$ cat config.mk
export PLATFORM = ihp-sg13g2
export DESIGN_NAME = clk_div_multi
export DESIGN_NICKNAME = d
export VERILOG_FILES = /design/src/rtl/clk_div_multi.sv
export SDC_FILE = /design/constraint.sdc
export NUM_CORES = 1
export LEC_CHECK = 0
export BUFFER_PORTS_ARGS = -buffer_cell sg13g2_buf_2
export CORE_ASPECT_RATIO = 1.5
export CORE_MARGIN = 20
export CORE_UTILIZATION = 49
export CTS_CLUSTER_DIAMETER = 150
export DETAILED_ROUTE_END_ITERATION = 16
export GPL_TIMING_DRIVEN = 0
export HOLD_SLACK_MARGIN = 0.05
export PLACE_DENSITY = 0.75
export SLEW_MARGIN = 10
export SYNTH_ARGS = -nofsm -noshare
export SYNTH_HDL_FRONTEND = slang
export SYNTH_SLANG_ARGS = --single-unit
$ cat constraint.sdc
create_clock -name CLK100MHZ -period 6.3 [get_ports CLK100MHZ]
set_input_delay 0.63 -clock CLK100MHZ [delete_from_list [all_inputs] [get_ports CLK100MHZ]]
set_output_delay 0.63 -clock CLK100MHZ [all_outputs]
set_load 0.02 [all_outputs]
$ cat src/rtl/clk_div_multi.sv
// -----------------------------------------------------------------------------
// clk_div_multi
//   Multi-channel programmable clock divider in the CLK100MHZ domain. Each
//   channel produces a one-cycle tick_out enable and a clk_out level; both are
//   flops. Divisors are reloaded at run time through a single pending slot
//   (valid/ready) and take effect only at a period boundary, so a channel never
//   emits a runt period.
//
// Ports
//   CLK100MHZ   in   system clock
//   reset       in   synchronous, active-high
//   ch_en       in   [NUM_CH]        per-channel run enable
//   cfg_valid   in                   divisor update request
//   cfg_ready   out                  update accepted on cfg_valid & cfg_ready
//   cfg_ch      in   [CH_W]          target channel
//   cfg_div     in   [CNT_W]         new divisor (0 is treated as 1)
//   tick_out    out  [NUM_CH]        one-cycle pulse per divided period
//   clk_out     out  [NUM_CH]        divided level, high floor(D/2) cycles
//   active_div  out  [NUM_CH*CNT_W]  divisor in use, ch i at [i*CNT_W +: CNT_W]
// -----------------------------------------------------------------------------
module clk_div_multi #(
    parameter int NUM_CH      = 2,
    parameter int CNT_W       = 8,
    parameter int DEFAULT_DIV = 4,
    localparam int CH_W       = (NUM_CH > 1) ? $clog2(NUM_CH) : 1
) (
    input  logic                      CLK100MHZ,
    input  logic                      reset,
    input  logic [NUM_CH-1:0]         ch_en,
    input  logic                      cfg_valid,
    output logic                      cfg_ready,
    input  logic [CH_W-1:0]           cfg_ch,
    input  logic [CNT_W-1:0]          cfg_div,
    output logic [NUM_CH-1:0]         tick_out,
    output logic [NUM_CH-1:0]         clk_out,
    output logic [NUM_CH*CNT_W-1:0]   active_div
);

    logic [CNT_W-1:0] cnt_q [NUM_CH];
    logic [CNT_W-1:0] cnt_d [NUM_CH];
    logic [CNT_W-1:0] div_q [NUM_CH];
    logic [CNT_W-1:0] div_d [NUM_CH];
    logic [NUM_CH-1:0] run_q, run_d;
    logic [NUM_CH-1:0] wrap, apply;
    logic [NUM_CH-1:0] tick_d, clk_d;

    logic              pend_v_q, pend_v_d;
    logic [CH_W-1:0]   pend_ch_q, pend_ch_d;
    logic [CNT_W-1:0]  pend_div_q, pend_div_d;
    logic              cfg_ready_q;
    logic              xfer;

    assign cfg_ready = cfg_ready_q;
    assign xfer      = cfg_valid & cfg_ready_q;

    always_comb begin
        run_d      = '0;
        wrap       = '0;
        apply      = '0;
        tick_d     = '0;
        clk_d      = '0;
        pend_v_d   = pend_v_q;
        pend_ch_d  = pend_ch_q;
        pend_div_d = pend_div_q;

        for (int i = 0; i < NUM_CH; i++) begin
            cnt_d[i] = '0;
            wrap[i]  = run_q[i] & ch_en[i] & (cnt_q[i] == div_q[i] - CNT_W'(1));
            // A pending divisor may land whenever the target is at a boundary:
            // wrapping back to 0, or (re)starting from the idle state.
            apply[i] = pend_v_q && (int'(pend_ch_q) == i)
                       && (wrap[i] || !run_q[i] || !ch_en[i]);
            div_d[i] = apply[i] ? pend_div_q : div_q[i];

            if (!ch_en[i]) begin
                run_d[i] = 1'b0;
                cnt_d[i] = '0;
            end else if (!run_q[i]) begin
                run_d[i] = 1'b1;
                cnt_d[i] = '0;
            end else begin
                run_d[i] = 1'b1;
                cnt_d[i] = wrap[i] ? '0 : cnt_q[i] + CNT_W'(1);
            end

            // Outputs are computed from next-state values so the period that
            // starts with a freshly applied divisor is already shaped by it.
            tick_d[i] = run_d[i] && (cnt_d[i] == '0);
            clk_d[i]  = run_d[i] && (cnt_d[i] < (div_d[i] >> 1));
        end

        if (|apply) begin
            pend_v_d = 1'b0;
        end

        // xfer requires cfg_ready, i.e. an empty slot, so it never collides
        // with an apply. Out-of-range channels complete the handshake but are
        // discarded.
        if (xfer) begin
            pend_v_d   = (int'(cfg_ch) < NUM_CH);
            pend_ch_d  = cfg_ch;
            pend_div_d = (cfg_div == '0) ? CNT_W'(1) : cfg_div;
        end
    end

    always_ff @(posedge CLK100MHZ) begin
        if (reset) begin
            for (int i = 0; i < NUM_CH; i++) begin
                cnt_q[i] <= '0;
                div_q[i] <= CNT_W'(DEFAULT_DIV);
            end
            run_q       <= '0;
            tick_out    <= '0;
            clk_out     <= '0;
            pend_v_q    <= 1'b0;
            pend_ch_q   <= '0;
            pend_div_q  <= '0;
            cfg_ready_q <= 1'b0;
        end else begin
            for (int i = 0; i < NUM_CH; i++) begin
                cnt_q[i] <= cnt_d[i];
                div_q[i] <= div_d[i];
            end
            run_q       <= run_d;
            tick_out    <= tick_d;
            clk_out     <= clk_d;
            pend_v_q    <= pend_v_d;
            pend_ch_q   <= pend_ch_d;
            pend_div_q  <= pend_div_d;
            cfg_ready_q <= ~pend_v_d;
        end
    end

    for (genvar g = 0; g < NUM_CH; g++) begin : g_active
        assign active_div[g*CNT_W +: CNT_W] = div_q[g];
    end

endmodule

$ cat ihp-sg13g2_excerpts/config.mk
# From ihp-sg13g2/config.mk (excerpt)
# A value set with ?= is a default, which the design's own settings replace.
export DONT_USE_CELLS += \
sg13g2_lgcp_1 \
sg13g2_sighold \
sg13g2_slgcp_1 \
sg13g2_dfrbp_2
export MIN_ROUTING_LAYER    ?= Metal2
export MAX_ROUTING_LAYER    ?= Metal5
$ cat ihp-sg13g2_excerpts/tech.lef
# From ihp-sg13g2/lef/sg13g2_tech.lef (excerpt)
LAYER Metal2
  TYPE ROUTING ;
  DIRECTION VERTICAL ;
  PITCH 0.48 ;
  WIDTH 0.20 ;
END Metal2
LAYER Metal3
  TYPE ROUTING ;
  DIRECTION HORIZONTAL ;
  PITCH 0.42 ;
  WIDTH 0.20 ;
END Metal3
LAYER Metal4
  TYPE ROUTING ;
  DIRECTION VERTICAL ;
  PITCH 0.48 ;
  WIDTH 0.20 ;
END Metal4
LAYER Metal5
  TYPE ROUTING ;
  DIRECTION HORIZONTAL ;
  PITCH 0.42 ;
  WIDTH 0.20 ;
END Metal5
# From ihp-sg13g2/lef/sg13g2_stdcell.lef (excerpt)
SITE CoreSite
  CLASS CORE ;
  SIZE 0.48 BY 3.78 ;
END CoreSite
$ cat ihp-sg13g2_excerpts/setRC.tcl
# From ihp-sg13g2/setRC.tcl (excerpt)
# Resistance in kohm and capacitance in pF, per um of wire. Final timing uses extracted values instead.
set_layer_rc -layer Metal2 -resistance 2.53519E-03 -capacitance 1.69121E-04
set_layer_rc -layer Metal3 -resistance 1.54329E-03 -capacitance 1.82832E-04
set_layer_rc -layer Metal4 -resistance 6.31424E-04 -capacitance 1.66454E-04
set_layer_rc -layer Metal5 -resistance 6.84051E-04 -capacitance 8.57431E-05
set_wire_rc -signal -resistance 2.07259E-03 -capacitance 1.73072E-04
set_wire_rc -clock -resistance 2.48603E-03 -capacitance 1.44812E-04
$ cat ihp-sg13g2_excerpts/cells.lib
/* Excerpt of the cell library that the flow read, with its values unchanged. It holds, for a
   selection of cell families, the type with the most total area after synthesis of the first run.
   Some cells of the worst setup path after synthesis of the first run are included. Delay tables
   are given for some arcs of that path, cut to the rows and columns near its slews and loads. Of an
   arc's conditions, only those that set its delay on the path are kept. Further tables are
   examples, with their first few index points only. Everything else is left out. */
/* ihp-sg13g2/lib/sg13g2_stdcell_typ_1p20V_25C.lib */
library (sg13g2_stdcell_typ_1p20V_25C) {
  delay_model : table_lookup;
  capacitive_load_unit (1,pf);
  leakage_power_unit : "1pW";
  time_unit : "1ns";
  voltage_unit : "1V";
  nom_temperature : 25;
  nom_voltage : 1.2;
  operating_conditions (sg13g2_stdcell_typ_1p20V_25C) {
    process : 1;
    temperature : 25;
    voltage : 1.2;
  }
  lu_table_template (TIMING_DELAY_7x7ds1) {
    variable_1 : input_net_transition;
    variable_2 : total_output_net_capacitance;
  }
  power_lut_template (passive_POWER_7x1ds1) {
    variable_1 : input_transition_time;
  }
  cell (sg13g2_a21oi_1) {
    area : 9.072;
    cell_leakage_power : 114.477;
    pin (Y) {
      direction : "output";
      function : "!((A1*A2)+B1)";
      max_capacitance : 0.3;
    }
    pin (A1) {
      direction : "input";
      capacitance : 0.00301392;
    }
    pin (A2) {
      direction : "input";
      capacitance : 0.00304949;
    }
    pin (B1) {
      direction : "input";
      capacitance : 0.00287829;
    }
  }
  cell (sg13g2_a22oi_1) {
    area : 10.8486;
    pin (Y) {
      direction : "output";
      function : "!((A1*A2)+(B1*B2))";
      max_capacitance : 0.3;
      timing () {
        related_pin : "B1";
        timing_sense : negative_unate;
        timing_type : combinational;
        when : "(A1 * !A2)";
        cell_fall (TIMING_DELAY_7x7ds1) {
          index_1 ("0.0186, 0.0966");
          index_2 ("0.001, 0.0234");
          values ( \
            "0.0392895, 0.132523", \
            "0.0650739, 0.169775" \
          );
        }
      }
    }
    pin (A1) {
      direction : "input";
      capacitance : 0.00310361;
    }
    pin (A2) {
      direction : "input";
      capacitance : 0.00309569;
    }
    pin (B1) {
      direction : "input";
      capacitance : 0.00303787;
    }
    pin (B2) {
      direction : "input";
      capacitance : 0.00301539;
    }
  }
  cell (sg13g2_buf_8) {
    area : 23.5872;
    pin (X) {
      direction : "output";
      function : "A";
      max_capacitance : 2.4;
      timing () {
        related_pin : "A";
        timing_sense : positive_unate;
        timing_type : combinational;
        cell_fall (TIMING_DELAY_7x7ds1) {
          index_1 ("0.0186, 0.0966, 0.174");
          index_2 ("0.001, 0.1872");
          values ( \
            "0.0630408, 0.128584", \
            "0.100198, 0.166951", \
            "0.124937, 0.193854" \
          );
        }
      }
    }
    pin (A) {
      direction : "input";
      capacitance : 0.00856578;
    }
  }
  cell (sg13g2_dfrbpq_1) {
    area : 48.9888;
    cell_leakage_power : 510.516;
    pin (Q) {
      direction : "output";
      function : "IQ";
      max_capacitance : 0.3;
      timing () {
        related_pin : "CLK";
        timing_sense : non_unate;
        timing_type : rising_edge;
        cell_fall (TIMING_DELAY_7x7ds1) {
          index_1 ("0.0186, 0.0966");
          index_2 ("0.0234, 0.039");
          values ( \
            "0.209118, 0.243731", \
            "0.246853, 0.281603" \
          );
        }
      }
    }
    pin (CLK) {
      direction : "input";
      capacitance : 0.00276968;
      internal_power () {
        rise_power (passive_POWER_7x1ds1) {
          index_1 ("0.0186, 0.0966, 0.174");
          values ( \
            "0.0110468, 0.0106605, 0.0106869" \
          );
        }
      }
    }
    pin (D) {
      direction : "input";
      capacitance : 0.00141962;
    }
    pin (RESET_B) {
      direction : "input";
      capacitance : 0.00508666;
    }
    ff (IQ,IQN) {
      clear : "RESET_B'";
      clocked_on : "CLK";
      next_state : "D";
    }
  }
  cell (sg13g2_mux2_1) {
    area : 18.144;
    cell_leakage_power : 246.339;
    pin (X) {
      direction : "output";
      function : "(!S*A0)+(S*A1)";
      max_capacitance : 0.3;
    }
    pin (A0) {
      direction : "input";
      capacitance : 0.00278055;
    }
    pin (A1) {
      direction : "input";
      capacitance : 0.00288461;
    }
    pin (S) {
      direction : "input";
      capacitance : 0.00505031;
    }
  }
  cell (sg13g2_nand2_1) {
    area : 7.2576;
    cell_leakage_power : 81.2456;
    pin (Y) {
      direction : "output";
      function : "!(A*B)";
      max_capacitance : 0.3;
    }
    pin (A) {
      direction : "input";
      capacitance : 0.00288593;
    }
    pin (B) {
      direction : "input";
      capacitance : 0.00297812;
    }
  }
  cell (sg13g2_nor2_1) {
    area : 7.2576;
    cell_leakage_power : 82.9235;
    pin (Y) {
      direction : "output";
      function : "!(A+B)";
      max_capacitance : 0.3;
      timing () {
        related_pin : "B";
        timing_sense : negative_unate;
        timing_type : combinational;
        cell_rise (TIMING_DELAY_7x7ds1) {
          index_1 ("0.0186, 0.0966, 0.174");
          index_2 ("0.001, 0.0234");
          values ( \
            "0.0354437, 0.167884", \
            "0.0583183, 0.203188", \
            "0.0706742, 0.236449" \
          );
        }
      }
    }
    pin (A) {
      direction : "input";
      capacitance : 0.00304068;
    }
    pin (B) {
      direction : "input";
      capacitance : 0.00291906;
    }
  }
}
Word-level counts from Yosys, hierarchy flattened --
Memory sizes are Yosys's and may differ from the RTL's. Cells that the tools add are included.
Storage, ports and cells: bits in registers 17, latch bits 0, RAM bits 32, bits in read-only memories 0, input bits 14, output and inout port bits 21, memories 2
Memory list:
- cnt_q | words 2, width 8, read ports 2, clocked after Yosys merged registers in 0, wr ports 2, RTL line 39 | logic [CNT_W-1:0] cnt_q [NUM_CH];
- div_q | words 2, width 8, read ports 2, clocked after Yosys merged registers in 0, wr ports 2, RTL line 41 | logic [CNT_W-1:0] div_q [NUM_CH];
Cells by class: add/sub/neg operators 4, multiply operators 0, div/mod/pow operators 0, magnitude comparators 2, equality and inequality tests 2, shifts and indexed selects 0, muxes and demuxes 20, bitwise operators 11, reduce and logical (&&, ||, !) cells 20
Operator list (count):
- 2-to-1 mux 8 bit | 13
- zero test 8 bit | 3
- adder 8 x 1 -> 8 bit (second input constant) | 2
- equality test 8 bit | 2
- < comparator 8 x 7 -> 1 bit | 2
- subtractor 8 x 1 -> 8 bit (second input constant) | 2
- logical AND 1 bit | 8
- 2-to-1 mux 1 bit | 7
- AND 1 bit | 5
- zero test 1 bit | 4
- logical OR 1 bit | 4
- OR 1 bit | 4
- NOT 1 bit | 2
- OR reduction 2 bit | 1

Longest topological paths before layout --
Gate-level depths: netlist of the first run.
depth after elaboration 10, mapped depth 14, mapped depth without buffers 11

Worst setup path after synthesis of the first run --
OpenSTA, ideal clock, no wires.
path type flip-flop to flip-flop, start memory div_q[0][1], end register clk_out[0], arrival time 1.967 ns, data required time 6.182 ns, setup slack 4.215 ns, cell stages (with the launch flop) 15, path through dfrbpq_1 buf_8 or4_1 nor3_1 mux2_1 or4_1 a21o_1 buf_4 buf_8 mux2_1 a22oi_1 nor2_1 o21ai_1 a221oi_1 and3_1
RTL lines:
- start, declared | RTL line 41
- end signal, assigned | RTL line 126 | clk_out <= clk_d;
- end, declared | RTL line 35 | output logic [NUM_CH-1:0] clk_out,

Cells and area after synthesis of the first run, for the excerpt's cell types --
Cells by type:
- dfrbpq_1 | count 49, total area 2400.5 um^2
- nand2_1 | count 45, total area 326.6 um^2
- mux2_1 | count 17, total area 308.4 um^2
- a21oi_1 | count 32, total area 290.3 um^2
- nor2_1 | count 36, total area 261.3 um^2
- a22oi_1 | count 9, total area 97.6 um^2
- buf_8 | count 2, total area 47.2 um^2
- types not in the excerpt (25) | count 173, total area 1758.2 um^2
- total | count 363, total area 5490.0 um^2

Slew, load and delay along the worst setup path after synthesis of the first run --
OpenSTA, ideal clock, no wires.
Start of the path: path type flip-flop to flip-flop, launch clock arrival 0.0000 ns
Arcs:
- dfrbpq_1 | timing arc CLK to Q, edge in and out rise to fall, input transition 0.0000 ns, load 0.0284 pF, cell delay 0.2112 ns, output arrival 0.2112 ns
- buf_8 | timing arc A to X, edge in and out fall to fall, input transition 0.0936 ns, load 0.0314 pF, cell delay 0.1097 ns, output arrival 0.3209 ns
- or4_1 | timing arc B to X, edge in and out fall to fall, input transition 0.0297 ns, load 0.0085 pF, cell delay 0.2141 ns, output arrival 0.5350 ns
- nor3_1 | timing arc C to Y, edge in and out fall to rise, input transition 0.0605 ns, load 0.0051 pF, cell delay 0.1056 ns, output arrival 0.6406 ns
- mux2_1 | timing arc S to X, edge in and out rise to fall, input transition 0.1107 ns, load 0.0085 pF, cell delay 0.1980 ns, output arrival 0.8385 ns
- or4_1 | timing arc A to X, edge in and out fall to fall, input transition 0.0511 ns, load 0.0085 pF, cell delay 0.2263 ns, output arrival 1.0648 ns
- a21o_1 | timing arc A2 to X, edge in and out fall to fall, input transition 0.0596 ns, load 0.0036 pF, cell delay 0.1244 ns, output arrival 1.1892 ns
- buf_4 | timing arc A to X, edge in and out fall to fall, input transition 0.0301 ns, load 0.0234 pF, cell delay 0.0835 ns, output arrival 1.2727 ns
- buf_8 | timing arc A to X, edge in and out fall to fall, input transition 0.0330 ns, load 0.0399 pF, cell delay 0.0836 ns, output arrival 1.3564 ns
- mux2_1 | timing arc S to X, edge in and out fall to rise, input transition 0.0308 ns, load 0.0055 pF, cell delay 0.1346 ns, output arrival 1.4910 ns
- a22oi_1 | timing arc B1 to Y, edge in and out rise to fall, input transition 0.0483 ns, load 0.0028 pF, cell delay 0.0571 ns, output arrival 1.5481 ns
- nor2_1 | timing arc B to Y, edge in and out fall to rise, input transition 0.0603 ns, load 0.0071 pF, cell delay 0.0853 ns, output arrival 1.6334 ns
- o21ai_1 | timing arc A2 to Y, edge in and out rise to fall, input transition 0.0828 ns, load 0.0030 pF, cell delay 0.0675 ns, output arrival 1.7009 ns
- a221oi_1 | timing arc A2 to Y, edge in and out fall to rise, input transition 0.0418 ns, load 0.0025 pF, cell delay 0.1413 ns, output arrival 1.8422 ns
- and3_1 | timing arc A to X, edge in and out rise to rise, input transition 0.1030 ns, load 0.0014 pF, cell delay 0.1250 ns, output arrival 1.9672 ns
At the end point: arrival time 1.9672 ns, data required time 6.1817 ns, setup slack 4.2145 ns

==> summary.md, run 1 <==
| Metric | Value |
|---|---|
| Status | `complete, no violations` |
| Yosys top cell area share | `~44%` |
| Reg2reg start | `div_q[0][1]$_SDFF_PP0_` |
| Worst IR drop on VDD | `~1700 uV` |
| Reg clk slew, reported paths | `50 ps` |
| Worst-path cell chain | `buf_8 > buf_1 > or4_1 > nor3_1 > mux2_1 > or4_1 > a21o_1 > buf_4 > buf_8 > buf_1 > mux2_1 > o21ai_1 > nand4_1 > o21ai_1 > o21ai_1 > and3_1` |
| All-layer global routing usage | `7.58%` |
| IO buf count | `34` |
| Clock root buffer master | `buf_4` |
| Post-Layout Cell Count | `474` |
| Most frequent cells after synthesis | `dfrbpq_1, nand2_1, nor2_1` |
| GP Congestion | `about 0.49` |
| Vias in the first global route | `~2800` |
| Clock skew | `5.24 ps` |
| Max_slew headroom | `84.6%` |
| Warnings, synthesis | `1` |
| Top_reg_cell synth | `dfrbpq_1` |
| DRC errors left | `0` |
| Hold Crit Start | `pend_div_q[0]$_SDFFE_PP0P_` |
| Critical path class | `reg2reg` |
| Worst Path Max Fanout | `8` |
| CP max stage cell | `or4_1` |
| CTS resizes | `0` |
| Sequential share of the synthesized area | `43.7%` |
| Filler instances | `approximately 600` |
| Die Wd | `around 130 um` |
| Actual slew at the worst max-slew pin | `386 ps` |
| Hold Crit Depth | `2` |
| Cells after synthesis | `363` |
| Drt wl/cell | `23.5 um` |
| Post-DP HPWL | `8800 um` |
| Max stage delay on crit path | `270 ps` |
| Antenna viol nets, final | `0` |
| Post-synthesis xor/xnor area fraction | `6.08%` |
| Pins Over Slew Limit | `0` |
| CP startpoint kind | `flop` |
| Synth Area per Inst | `15.1 sq um` |
| Share of post-route cells with drive strength above 1 | `10.5%` |
| Combinational family with the most area after synthesis | `simple AND/OR/NAND/NOR gates` |
| Core box area | `0.0107 sq mm` |
| Iter 0 DRT Violations | `209` |
| Post-Route WL | `between 10000 and 15000 um` |
| Seq cells post-synth | `49` |
| Synth Cell Area | `0.00549 sq mm` |
| Synth top area cells | `dfrbpq_1, nand2_1, mux2_1, a21oi_1, nor2_1` |
| Clk Latency, worst-skew pair | `between 200 and 250 ps` |
| Critical path capture point type | `flop` |
| P per Cell Area | `92.9 mW/mm^2` |
| Largest net degree at the start of global routing | `9` |
| Crit path buf inv count | `5` |
| Multi-input gate area | `0.00287 sq mm` |
| Hold Vio Cnt, Final | `0` |
| Die height | `170 um` |
| Mux cell area share after synthesis | `under 10%` |
| Cell variety after synth | `32` |
| Final period utilization | `41.9%` |
| Most common cell in the netlist | `dfrbpq_1` |
| CP Launch Point | `div_q[0][1]$_SDFF_PP0_` |
| Setup violations, final | `0` |
| Simple-Gate Fraction of Synth Area | `27.6%` |
| I/O Pins | `35` |
| CTS Sinks | `49` |
| # Max-Cap Violations | `0` |
| Row cnt | `33` |
| Hold EP | `div_q[0][8]$_SDFFE_PP0P_` |
| Final total power | `0.596 mW` |
| Via count | `2852` |
| Final #Nets | `483` |
| Hold buffer count at cts | `0` |
| Tap cells | `0` |
| Area leader, netlist | `dfrbpq_1` |
| RSZ-0062 raised after global routing | `false` |
| Initial Utilization | `51.2%` |
| R2R depth | `16` |
| Max-fanout violation count | `0` |
| CP arrival | `about 2800 ps` |
| ANT cells | `0` |
| Overflow after GRT | `0` |
| Most common cell on crit path | `o21ai_1` |
| Final core occ | `59.8%` |
| Total CTS buffers | `9` |
| Post-layout min period | `between 2000 and 3000 ps` |
| Initial antenna violation count | `0` |
| Final TNS setup | `0 ps` |
| Placed Cells | `around 460` |
| Maximum root-to-sink buffer count | `2` |
| Post-CTS Setup Inserts | `0` |
| Compound-Gate Fraction of Synth Area | `13.1%` |
| Htree depth | `3` |
| RR Endpoint | `clk_out[0]$_SDFF_PP0_` |
| FF/Latch Area | `roughly 0.0024 sq mm` |
| Fmax | `between 300 and 400 MHz` |
| CTS tree | `done` |
| CP delay by family, top | `simple AND/OR/NAND/NOR gates` |
| Area growth, synth to finish | `16.8%` |
| Pleak | `289 nW` |
| Vias per cell | `6.02` |
| DIE AREA | `0.0214 sq mm` |
| Hold WC Path Type | `reg2reg` |
| Flop2flop setup slack | `3660 ps` |
| DRT Pass-1 Iters | `4` |
| Req. time, crit path | `6420 ps` |
| First-pass GRT wire length | `~18000 um` |
==> per-stage QoR <==
stage	hold slack [ps]	worst slack, ps	cell area (sq um)
final	345	3660	6410
after detailed placement	327	3650	6240
after global placement	318	4010	6150
after CTS	344	3630	6410
after global routing	377	3490	6410
after floorplan	284	4210	5840
==> worst register-to-register path, stage delays in order (launching register included) <==
cell and delay [ps]:
dfrbpq_1 200, buf_8 90, buf_1 150, or4_1 270
nor3_1 120, mux2_1 220, or4_1 250, a21o_1 130
buf_4 90, buf_8 80, buf_1 180, mux2_1 170
o21ai_1 60, nand4_1 190, o21ai_1 150, o21ai_1 80
and3_1 90
==> per-layer routing <==
| layer | vias up | track usage (%) | wire length, um |
|---|---|---|---|
| Metal3 | 109 | 9.37 | 4000 |
| Metal1 | 1464 | - | - |
| Metal5 | - | 0 | 0 |
| Metal4 | 0 | 0.727 | 884 |
| Metal2 | 1279 | 21.9 | 6230 |
==> how the worst max path moves through the flow <==
stage	to	cells past startpoint
2_1_floorplan	clk_out[0]$_SDFF_PP0_	14
3_3_place_gp	clk_out[0]$_SDFF_PP0_	13
3_5_place_dp	clk_out[0]$_SDFF_PP0_	16
4_1_cts	clk_out[0]$_SDFF_PP0_	16
5_1_grt	clk_out[0]$_SDFF_PP0_	16
6_report	clk_out[0]$_SDFF_PP0_	16
==> cells in the final DEF, fill, tap and decap left out, drive strengths merged <==
| cell | count |
|---|---|
| mux2 | 17 |
| nor2 | 37 |
| a22oi | 9 |
| and4 | 1 |
| inv | 23 |
| buf | 67 |
| and3 | 1 |
| nand2b | 14 |
| or3 | 1 |
| tiehi | 49 |
| nor4 | 9 |
| nand4 | 5 |
| a221oi | 7 |
| xor2 | 13 |
| nor3 | 14 |
| and2 | 8 |
| nor2b | 18 |
| nand3b | 1 |
| or2 | 6 |
| or4 | 3 |
| a21oi | 32 |
| nand3 | 11 |
| nand2 | 45 |
| dfrbpq | 49 |
| a21o | 3 |
| o21ai | 21 |
| xnor2 | 10 |
==> state kept, by name (all words and copies together), names as in the netlist <==
signal	cells
run_q	2
div_q	16
cnt_q	16
cfg_ready	1
tick_out	2
pend_div_q	8
clk_out	2
pend_ch_q	1
pend_v_q	1
==> layout make-up <==
class | count | area share, %
flip-flops and latches | 49 | 37.4
clock buffers | 9 | 2.04
inverters | 16 | 1.36
tie cells | 49 | 5.55
plain buffers | 11 | 1.90
multi-input cells | 286 | 44.8
repair buffers | 47 | 6.28
clock inverters | 7 | 0.594
==> where the power goes <==
part / switching [mW] / internal [mW] / total [mW]
combinational: 0.0228 / 0.0150 / 0.0378
clock: 0.0731 / 0.0561 / 0.129
sequential: 0.00366 / 0.425 / 0.428
total: 0.0996 / 0.496 / 0.596
==> kinds of logic (layout without fill, tap and decap cells) <==
family | after synthesis | after routing
mux | 17 | 17
compound gates | 72 | 72
xor+xnor | 23 | 23
simple gates | 174 | 174
flops | 49 | 49
other cells | 1 | 49
buf+inv | 27 | 90
No activity file was read; power rests on OpenSTA's default activity.
==> run 2, diff against run 1 <==
--- a/config.mk
+++ b/config.mk
@@ -13,7 +13,7 @@
 export DETAILED_ROUTE_END_ITERATION = 16
 export GPL_TIMING_DRIVEN = 0
 export HOLD_SLACK_MARGIN = 0.05
-export PLACE_DENSITY = 0.75
+export PLACE_DENSITY = 0.77
 export SLEW_MARGIN = 10
 export SYNTH_ARGS = -nofsm -noshare
 export SYNTH_HDL_FRONTEND = slang
==> constraint.sdc (replaced) <==
create_clock -name CLK100MHZ -period 2.35 [get_ports CLK100MHZ]
set_input_delay 0.235 -clock CLK100MHZ [delete_from_list [all_inputs] [get_ports CLK100MHZ]]
set_output_delay 0.235 -clock CLK100MHZ [all_outputs]
set_load 0.02 [all_outputs]
==> run 2 against run 1 <==
Sequential power grew to 2.7 times the previous value; highest routed layer is now Metal5; combinational power grew to 3.1 times the previous value; non-clock buffer count is 16 higher; critical path depth is 2 lower; routed wire length is 1.5% higher; first-iteration DRC count is 25% higher; critical path type unchanged; worst setup slack worse by 3600 ps; critical endpoint unchanged; hold slack worse by 160 ps; power grew to 2.7 times the previous value; final area is 4.3% higher.
==> summary.md, run 2 (same netlist as run 1, synthesis figures left out) <==
| Metric | Value |
|---|---|
| CTS Sinks | `49 (unchanged)` |
| Hold Crit Start | `cfg_div[3] (was pend_div_q[0]$_SDFFE_PP0P_)` |
| Status | `complete, no violations (unchanged)` |
| Max_slew headroom | `89.0% (was 84.6%)` |
| Die Wd | `126 um (unchanged)` |
| GR Util Metal3 | `8.06% (was 9.37%)` |
| Overflow after GRT | `0 (unchanged)` |
| Place WS | `-340 ps (was 3650 ps)` |
| Critical path class | `reg2reg (unchanged)` |
| CP Launch Point | `div_q[0][1]$_SDFF_PP0_ (unchanged)` |
| GR Util Metal2 | `23.1% (was 21.9%)` |
| Metal4 Resource Use GR | `0.220% (was 0.727%)` |
| First-pass GRT wire length | `17600 um (was 17900 um)` |
| Post-route cell area | `0.00668 sq mm (was 0.00641 sq mm)` |
| DRC errors left | `0 (unchanged)` |
| Final total power | `1.61 mW (was 0.596 mW)` |
| Final period utilization | `98.0% (was 41.9%)` |
| Metal2 WL | `6740 um (was 6230 um)` |
| Post-DP HPWL | `8790 um (was 8800 um)` |
| Post-Layout Cell Count | `490 (was 474)` |
| P per Cell Area | `241 mW/mm^2 (was 92.9 mW/mm^2)` |
| Area growth, synth to finish | `21.7% (was 16.8%)` |
| Row cnt | `33 (unchanged)` |
| Largest net degree at the start of global routing | `9 (unchanged)` |
| Worst IR drop on VDD | `2090 uV (was 1670 uV)` |
| Pins Over Slew Limit | `0 (unchanged)` |
| Gr busiest metal | `Metal2 (unchanged)` |
| R2R depth | `14 (was 16)` |
| Placed Cells | `458 (unchanged)` |
| Fmax | `434 MHz (was 379 MHz)` |
| Most common cell after layout, fill and taps aside | `tiehi` |
| Post-Route WL | `11300 um (was 11100 um)` |
| Hold buffer count at cts | `0 (unchanged)` |
| DRT Pass-1 Iters | `4 (unchanged)` |
| Final core occ | `62.4% (was 59.8%)` |
| Clk Latency, worst-skew pair | `230 ps (was 240 ps)` |
| Share of post-route cells with drive strength above 1 | `12.9% (was 10.5%)` |
| Maximum root-to-sink buffer count | `2 (unchanged)` |
| Drt wl/cell | `23.0 um (was 23.5 um)` |
| Vias per cell | `5.87 (was 6.02)` |
| Hold Vio Cnt, Final | `0 (unchanged)` |
| Req. time, crit path | `2470 ps (was 6420 ps)` |
| Setup violations, final | `0 (unchanged)` |
| All-layer global routing usage | `7.36% (was 7.58%)` |
| ANT cells | `0 (unchanged)` |
| IO buf count | `34 (unchanged)` |
| Post-layout min period | `2300 ps (was 2640 ps)` |
| Final #Nets | `499 (was 483)` |
| Via count | `2877 (was 2852)` |
| Routed wl Metal4 | `944 um (was 884 um)` |
| Tap cells | `0 (unchanged)` |
| CP arrival | `2420 ps (was 2760 ps)` |
| Worst Path Max Fanout | `5 (was 8)` |
| Initial Utilization | `51.2% (unchanged)` |
| Clock root buffer master | `buf_4 (unchanged)` |
| Initial antenna violation count | `0 (unchanged)` |
| Antenna viol nets, final | `0 (unchanged)` |
| Top Registers | `cnt_q (16), div_q (16), pend_div_q (8) (unchanged)` |
| # Max-Cap Violations | `0 (unchanged)` |
| Total CTS buffers | `9 (unchanged)` |
| RSZ-0062 raised after global routing | `true (was false)` |
| Reg clk slew, reported paths | `50 ps (about the same)` |
| Iter 0 DRT Violations | `262 (was 209)` |
| Clock skew | `8.06 ps (was 5.24 ps)` |
| Max-fanout violation count | `0 (unchanged)` |
| Most frequent cells in the layout | `tiehi, nand2_1, dfrbpq_1 (was dfrbpq_1, tiehi, nand2_1)` |
| Pleak | `279 nW (was 289 nW)` |
| I/O Pins | `35 (unchanged)` |
| Hold Crit Depth | `3 (was 2)` |
| Core box area | `0.0107 sq mm (unchanged)` |
| Actual slew at the worst max-slew pin | `275 ps (was 386 ps)` |
| Hold WC Path Type | `in2reg (was reg2reg)` |
| Die height | `170 um (unchanged)` |
| Vias in the first global route | `2719 (was 2791)` |
| DR WL Metal3 | `3590 um (was 4000 um)` |
| CTS tree | `done (unchanged)` |
| Htree depth | `3 (unchanged)` |
| GP Congestion | `0.478 (was 0.493)` |
| DIE AREA | `0.0214 sq mm (unchanged)` |
| Final critical-path setup slack | `47.1 ps (was 3660 ps)` |
| Reg2reg start | `div_q[0][1]$_SDFF_PP0_ (unchanged)` |
| Critical path capture point type | `flop (unchanged)` |
| Post-DP Area | `0.00624 sq mm (unchanged)` |
| CP startpoint kind | `flop (unchanged)` |
==> run 2: changes by cell type in the layout (fill, tap and decap cells not counted), sizes merged <==
cell and delta:
buf +16
==> run 2: routing by layer <==
layer | vias to the layer above | share of wire (%)
Metal5 | - | 0.12
Metal4 | 2 | 8.4
Metal3 | 120 | 32
Metal2 | 1255 | 60
Metal1 | 1500 | -
==> run 2: final cells by class <==
cell class                      instances  area [sq um]
Tie cell                               49           356
Multi-Input combinational cell        286          2910
Sequential cell                        49          2410
Clock inverter                          7          38.1
Timing Repair Buffer                   64           628
Clock buffer                            9           131
Fill cell                             577          4030
Buffer                                 10           129
Inverter                               16          87.1
==> run 2: final timing paths <==
path                                                    to  slack, ps
worst max-delay path                 clk_out[0]$_SDFF_PP0_         50
worst min register to register  pend_div_q[7]$_SDFFE_PP0P_        330
worst min-delay path            pend_div_q[3]$_SDFFE_PP0P_        180
worst max register to register       clk_out[0]$_SDFF_PP0_         50
==> run 2: critical path, stage by stage (launching register included) <==
cell and delay (ps):
dfrbpq_2 220, buf_16 80, or4_1 220, nor3_2 110
mux2_2 220, or4_1 230, a21o_1 150, buf_8 90
buf_8 70, mux2_1 130, o21ai_1 140, nand4_1 180
o21ai_1 140, a221oi_1 100, and3_1 110
==> run 2: stage by stage <==
| step | TNS [ps] | hold slack (ps) |
|---|---|---|
| after floorplan | 0 | 284 |
| after global placement | 0 | 305 |
| after detailed placement | -340 | 315 |
| after CTS | 0 | 167 |
| after global routing | -78.4 | 153 |
| final | 0 | 183 |
==> run 2: timing repair <==
| item | CTS | global route |
|---|---|---|
| resized for setup | 9 | 14 |
| setup buffers | 3 | 14 |
| pin swaps | 6 | 9 |
| endpoints found under the setup margin | 1 | 2 |
==> run 2: report_power, final <==
| part | internal, mW | total, mW | switching [mW] |
|---|---|---|---|
| clock | 0.150 | 0.345 | 0.194 |
| sequential | 1.14 | 1.15 | 0.00955 |
| combinational | 0.0496 | 0.116 | 0.0659 |
==> run 3, diff against run 2 <==
--- a/config.mk
+++ b/config.mk
@@ -8,12 +8,12 @@
 export BUFFER_PORTS_ARGS = -buffer_cell sg13g2_buf_2
 export CORE_ASPECT_RATIO = 1.5
 export CORE_MARGIN = 20
-export CORE_UTILIZATION = 49
+export CORE_UTILIZATION = 53
 export CTS_CLUSTER_DIAMETER = 150
 export DETAILED_ROUTE_END_ITERATION = 16
 export GPL_TIMING_DRIVEN = 0
-export HOLD_SLACK_MARGIN = 0.05
-export PLACE_DENSITY = 0.77
+export HOLD_SLACK_MARGIN = 0.12
+export PLACE_DENSITY = 0.82
 export SLEW_MARGIN = 10
 export SYNTH_ARGS = -nofsm -noshare
 export SYNTH_HDL_FRONTEND = slang
==> run 3 against run 2 <==
The run now ends with negative setup slack unresolved; final area is 0.33% lower; flip-flop and latch count stayed put; register-to-register slack worse by 60 ps; clock power hardly changed; count of clock-buffer cells in the layout stayed put; first-iteration DRC count is 13% lower; die area is 5.5% lower; critical endpoint unchanged; largest power group unchanged.
==> summary.md, run 3 (same netlist as run 1, synthesis figures left out) <==
| Metric | Value |
|---|---|
| Share of post-route cells with drive strength above 1 | `12.9% (about the same)` |
| RR Endpoint | `clk_out[0]$_SDFF_PP0_ (unchanged)` |
| Row cnt | `32 (was 33)` |
| Most frequent cells in the layout | `tiehi, nand2_1, dfrbpq_1 (unchanged)` |
| Post-Route WL | `11200 um (was 11300 um)` |
| Worst Path Max Fanout | `7 (was 5)` |
| First-pass GRT wire length | `17300 um (was 17600 um)` |
| Reg2reg start | `div_q[0][1]$_SDFF_PP0_ (unchanged)` |
| Tap cells | `0 (unchanged)` |
| Max_slew headroom | `88.5% (was 89.0%)` |
| DRC errors left | `0 (unchanged)` |
| Most common cell after layout, fill and taps aside | `tiehi (unchanged)` |
| Post-layout min period | `2370 ps (was 2300 ps)` |
| Crit path depth | `14 (unchanged)` |
| Req. time, crit path | `2470 ps (about the same)` |
| Crit path buf inv count | `3 (unchanged)` |
| Critical path capture point type | `flop (unchanged)` |
| Post-Layout Cell Count | `487 (was 490)` |
| Sw Ratio | `16.9% (was 16.8%)` |
| DIE AREA | `0.0203 sq mm (was 0.0214 sq mm)` |
| Drt wl/cell | `23.1 um (was 23.0 um)` |
| Hold Vio Cnt, Final | `0 (unchanged)` |
| Via count | `2950 (was 2877)` |
| Worst IR drop on VDD | `4540 uV (was 2090 uV)` |
| Vias in the first global route | `2705 (was 2719)` |
| Placed Cells | `458 (unchanged)` |
| Sequential Power Share | `71.4% (about the same)` |
| RSZ-0062 raised after global routing | `true (unchanged)` |
| Htree depth | `3 (unchanged)` |
| Multi-input gate area | `0.00291 sq mm (about the same)` |
| R2R depth | `14 (unchanged)` |
| Pins Over Slew Limit | `0 (unchanged)` |
| Top Registers | `cnt_q (16), div_q (16), pend_div_q (8) (unchanged)` |
| Hold Crit Start | `cfg_div[1] (was cfg_div[3])` |
| Area growth, synth to finish | `21.3% (was 21.7%)` |
| Total CTS buffers | `9 (unchanged)` |
| Max-fanout violation count | `0 (unchanged)` |
| Actual slew at the worst max-slew pin | `289 ps (was 275 ps)` |
| P per Cell Area | `242 mW/mm^2 (was 241 mW/mm^2)` |
| CP startpoint kind | `flop (unchanged)` |
| Hold Crit Depth | `3 (unchanged)` |
| Final #Nets | `496 (was 499)` |
| Critical path class | `reg2reg (unchanged)` |
| Final total power | `1.61 mW (about the same)` |
| Clock Power Share | `21.5% (was 21.4%)` |
| Max stage delay on crit path | `240 ps (was 230 ps)` |
| Iter 0 DRT Violations | `227 (was 262)` |
| Place WS | `-316 ps (was -340 ps)` |
| Die Wd | `123 um (was 126 um)` |
| CTS tree | `done (unchanged)` |
| CP max stage cell | `or4_1 (unchanged)` |
| IO buf count | `34 (unchanged)` |
| Hold buffer count at cts | `0 (unchanged)` |
| Fmax | `423 MHz (was 434 MHz)` |
| ANT cells | `0 (unchanged)` |
| Overflow after GRT | `0 (unchanged)` |
| Status | `complete, but fails checks (was complete, no violations)` |
| Filler instances | `522 (was 577)` |
| Worst-path cell chain | `buf_16 > or4_1 > nor3_2 > mux2_2 > or4_1 > a21o_1 > buf_8 > buf_8 > mux2_1 > o21ai_1 > nand4_1 > o21ai_1 > a221oi_1 > and3_1 (unchanged)` |
| DRT Pass-1 Iters | `4 (unchanged)` |
| Pleak | `237 nW (was 279 nW)` |
| Final period utilization | `101% (was 98.0%)` |
| Final TNS setup | `-16.0 ps (was 0 ps)` |
| Hold EP | `pend_div_q[1]$_SDFFE_PP0P_ (was pend_div_q[3]$_SDFFE_PP0P_)` |
| CP delay by family, top | `simple AND/OR/NAND/NOR gates (unchanged)` |
| FF/Latch Area | `0.00241 sq mm (unchanged)` |
| Vias per cell | `6.06 (was 5.87)` |
| Post-DP HPWL | `8590 um (was 8790 um)` |
| Die height | `165 um (was 170 um)` |
| CP Launch Point | `div_q[0][1]$_SDFF_PP0_ (unchanged)` |
| Clk Latency, worst-skew pair | `240 ps (was 230 ps)` |
| Antenna viol nets, final | `0 (unchanged)` |
| Hold WC Path Type | `in2reg (unchanged)` |
| Largest net degree at the start of global routing | `9 (unchanged)` |
| Maximum root-to-sink buffer count | `2 (unchanged)` |
| Cell Int Power | `1.34 mW (about the same)` |
| Core box area | `0.00999 sq mm (was 0.0107 sq mm)` |
| Initial Utilization | `55.0% (was 51.2%)` |
| CTS Sinks | `49 (unchanged)` |
| Reg clk slew, reported paths | `50 ps (about the same)` |
| Clock root buffer master | `buf_4 (unchanged)` |
| CP arrival | `2490 ps (was 2420 ps)` |
| Final critical-path setup slack | `-16.0 ps (was 47.1 ps)` |
| GP Congestion | `0.482 (was 0.478)` |
| Comb power frac | `7.1% (was 7.2%)` |
| Initial antenna violation count | `0 (unchanged)` |
| I/O Pins | `35 (unchanged)` |
| # Max-Cap Violations | `0 (unchanged)` |
| Flop2flop setup slack | `-20 ps (was 50 ps)` |
| Clock skew | `8.89 ps (was 8.06 ps)` |
| Sw power | `0.271 mW (was 0.270 mW)` |
| Violated checks | `negative setup slack` |
| Setup violations, final | `1 (was 0)` |
| All-layer global routing usage | `7.68% (was 7.36%)` |
-- run 3: cell count changes in the layout (fill, tap and decap cells not counted) --
| cell | previous run | this run |
|---|---|---|
| buf_1 | 32 | 30 |
| mux2_2 | 1 | 2 |
| mux2_1 | 16 | 15 |
| buf_2 | 36 | 35 |
-- run 3: layout make-up --
type,instances,area share (%)
flip-flops and latches,49,36.1
multi-input cells,286,43.7
clock buffers,9,1.96
tie cells,49,5.34
clock inverters,7,0.572
inverters,16,1.31
plain buffers,10,1.93
repair buffers,61,9.07
-- run 3: routing by layer --
layer | wire length, um | share of wire [%] | vias up | track usage [%]
Metal1 | - | - | 1489 | -
Metal2 | 6490 | 58 | 1326 | 23.3
Metal3 | 3970 | 35 | 135 | 9.24
Metal4 | 774 | 6.9 | 0 | 0.433
Metal5 | 0 | 0 | - | 0
-- run 3: tightest hold or removal path, delay by kind of cell --
family / cells / cell delay, ps
AND/OR/NAND/NOR: 1 / 30
buffers and inverters: 1 / 60
AO/OA/AOI/OAI: 1 / 50
-- run 3: metrics by stage --
stage               utilization, %  area [sq um]  hold WS [ps]
floorplan                        -          5840           284
global placement              61.6          6150           318
detailed placement            62.5          6240           317
CTS                           64.7          6460           157
global route                  66.7          6660           157
finish                        66.7          6660           176
-- run 3: worst max-delay path by stage --
stage                                       end  slack, ps
after floorplan           clk_out[0]$_SDFF_PP0_        260
after global placement    clk_out[0]$_SDFF_PP0_         40
after detailed placement  clk_out[0]$_SDFF_PP0_       -320
after CTS                 clk_out[0]$_SDFF_PP0_         40
after global routing      clk_out[0]$_SDFF_PP0_        -80
final                     clk_out[0]$_SDFF_PP0_        -20
-- run 3: power by group through the flow --
| stage | registers, mW | clock network (mW) | logic, mW |
|---|---|---|---|
| finish | 1.15 | 0.346 | 0.115 |
| global route | 1.15 | 0.389 | 0.124 |
| CTS | 1.15 | 0.355 | 0.103 |
| detailed placement | 1.16 | 0 | 0.0995 |
| global placement | 1.17 | 0 | 0.0920 |
| floorplan | 1.17 | 0 | 0.0603 |
-- run 3: timing repair --
action                     in CTS  in global routing
setup buffers                   2                 12
pin swaps                       9                 12
gates resized for setup        10                 14
setup endpoints to repair       1                  2
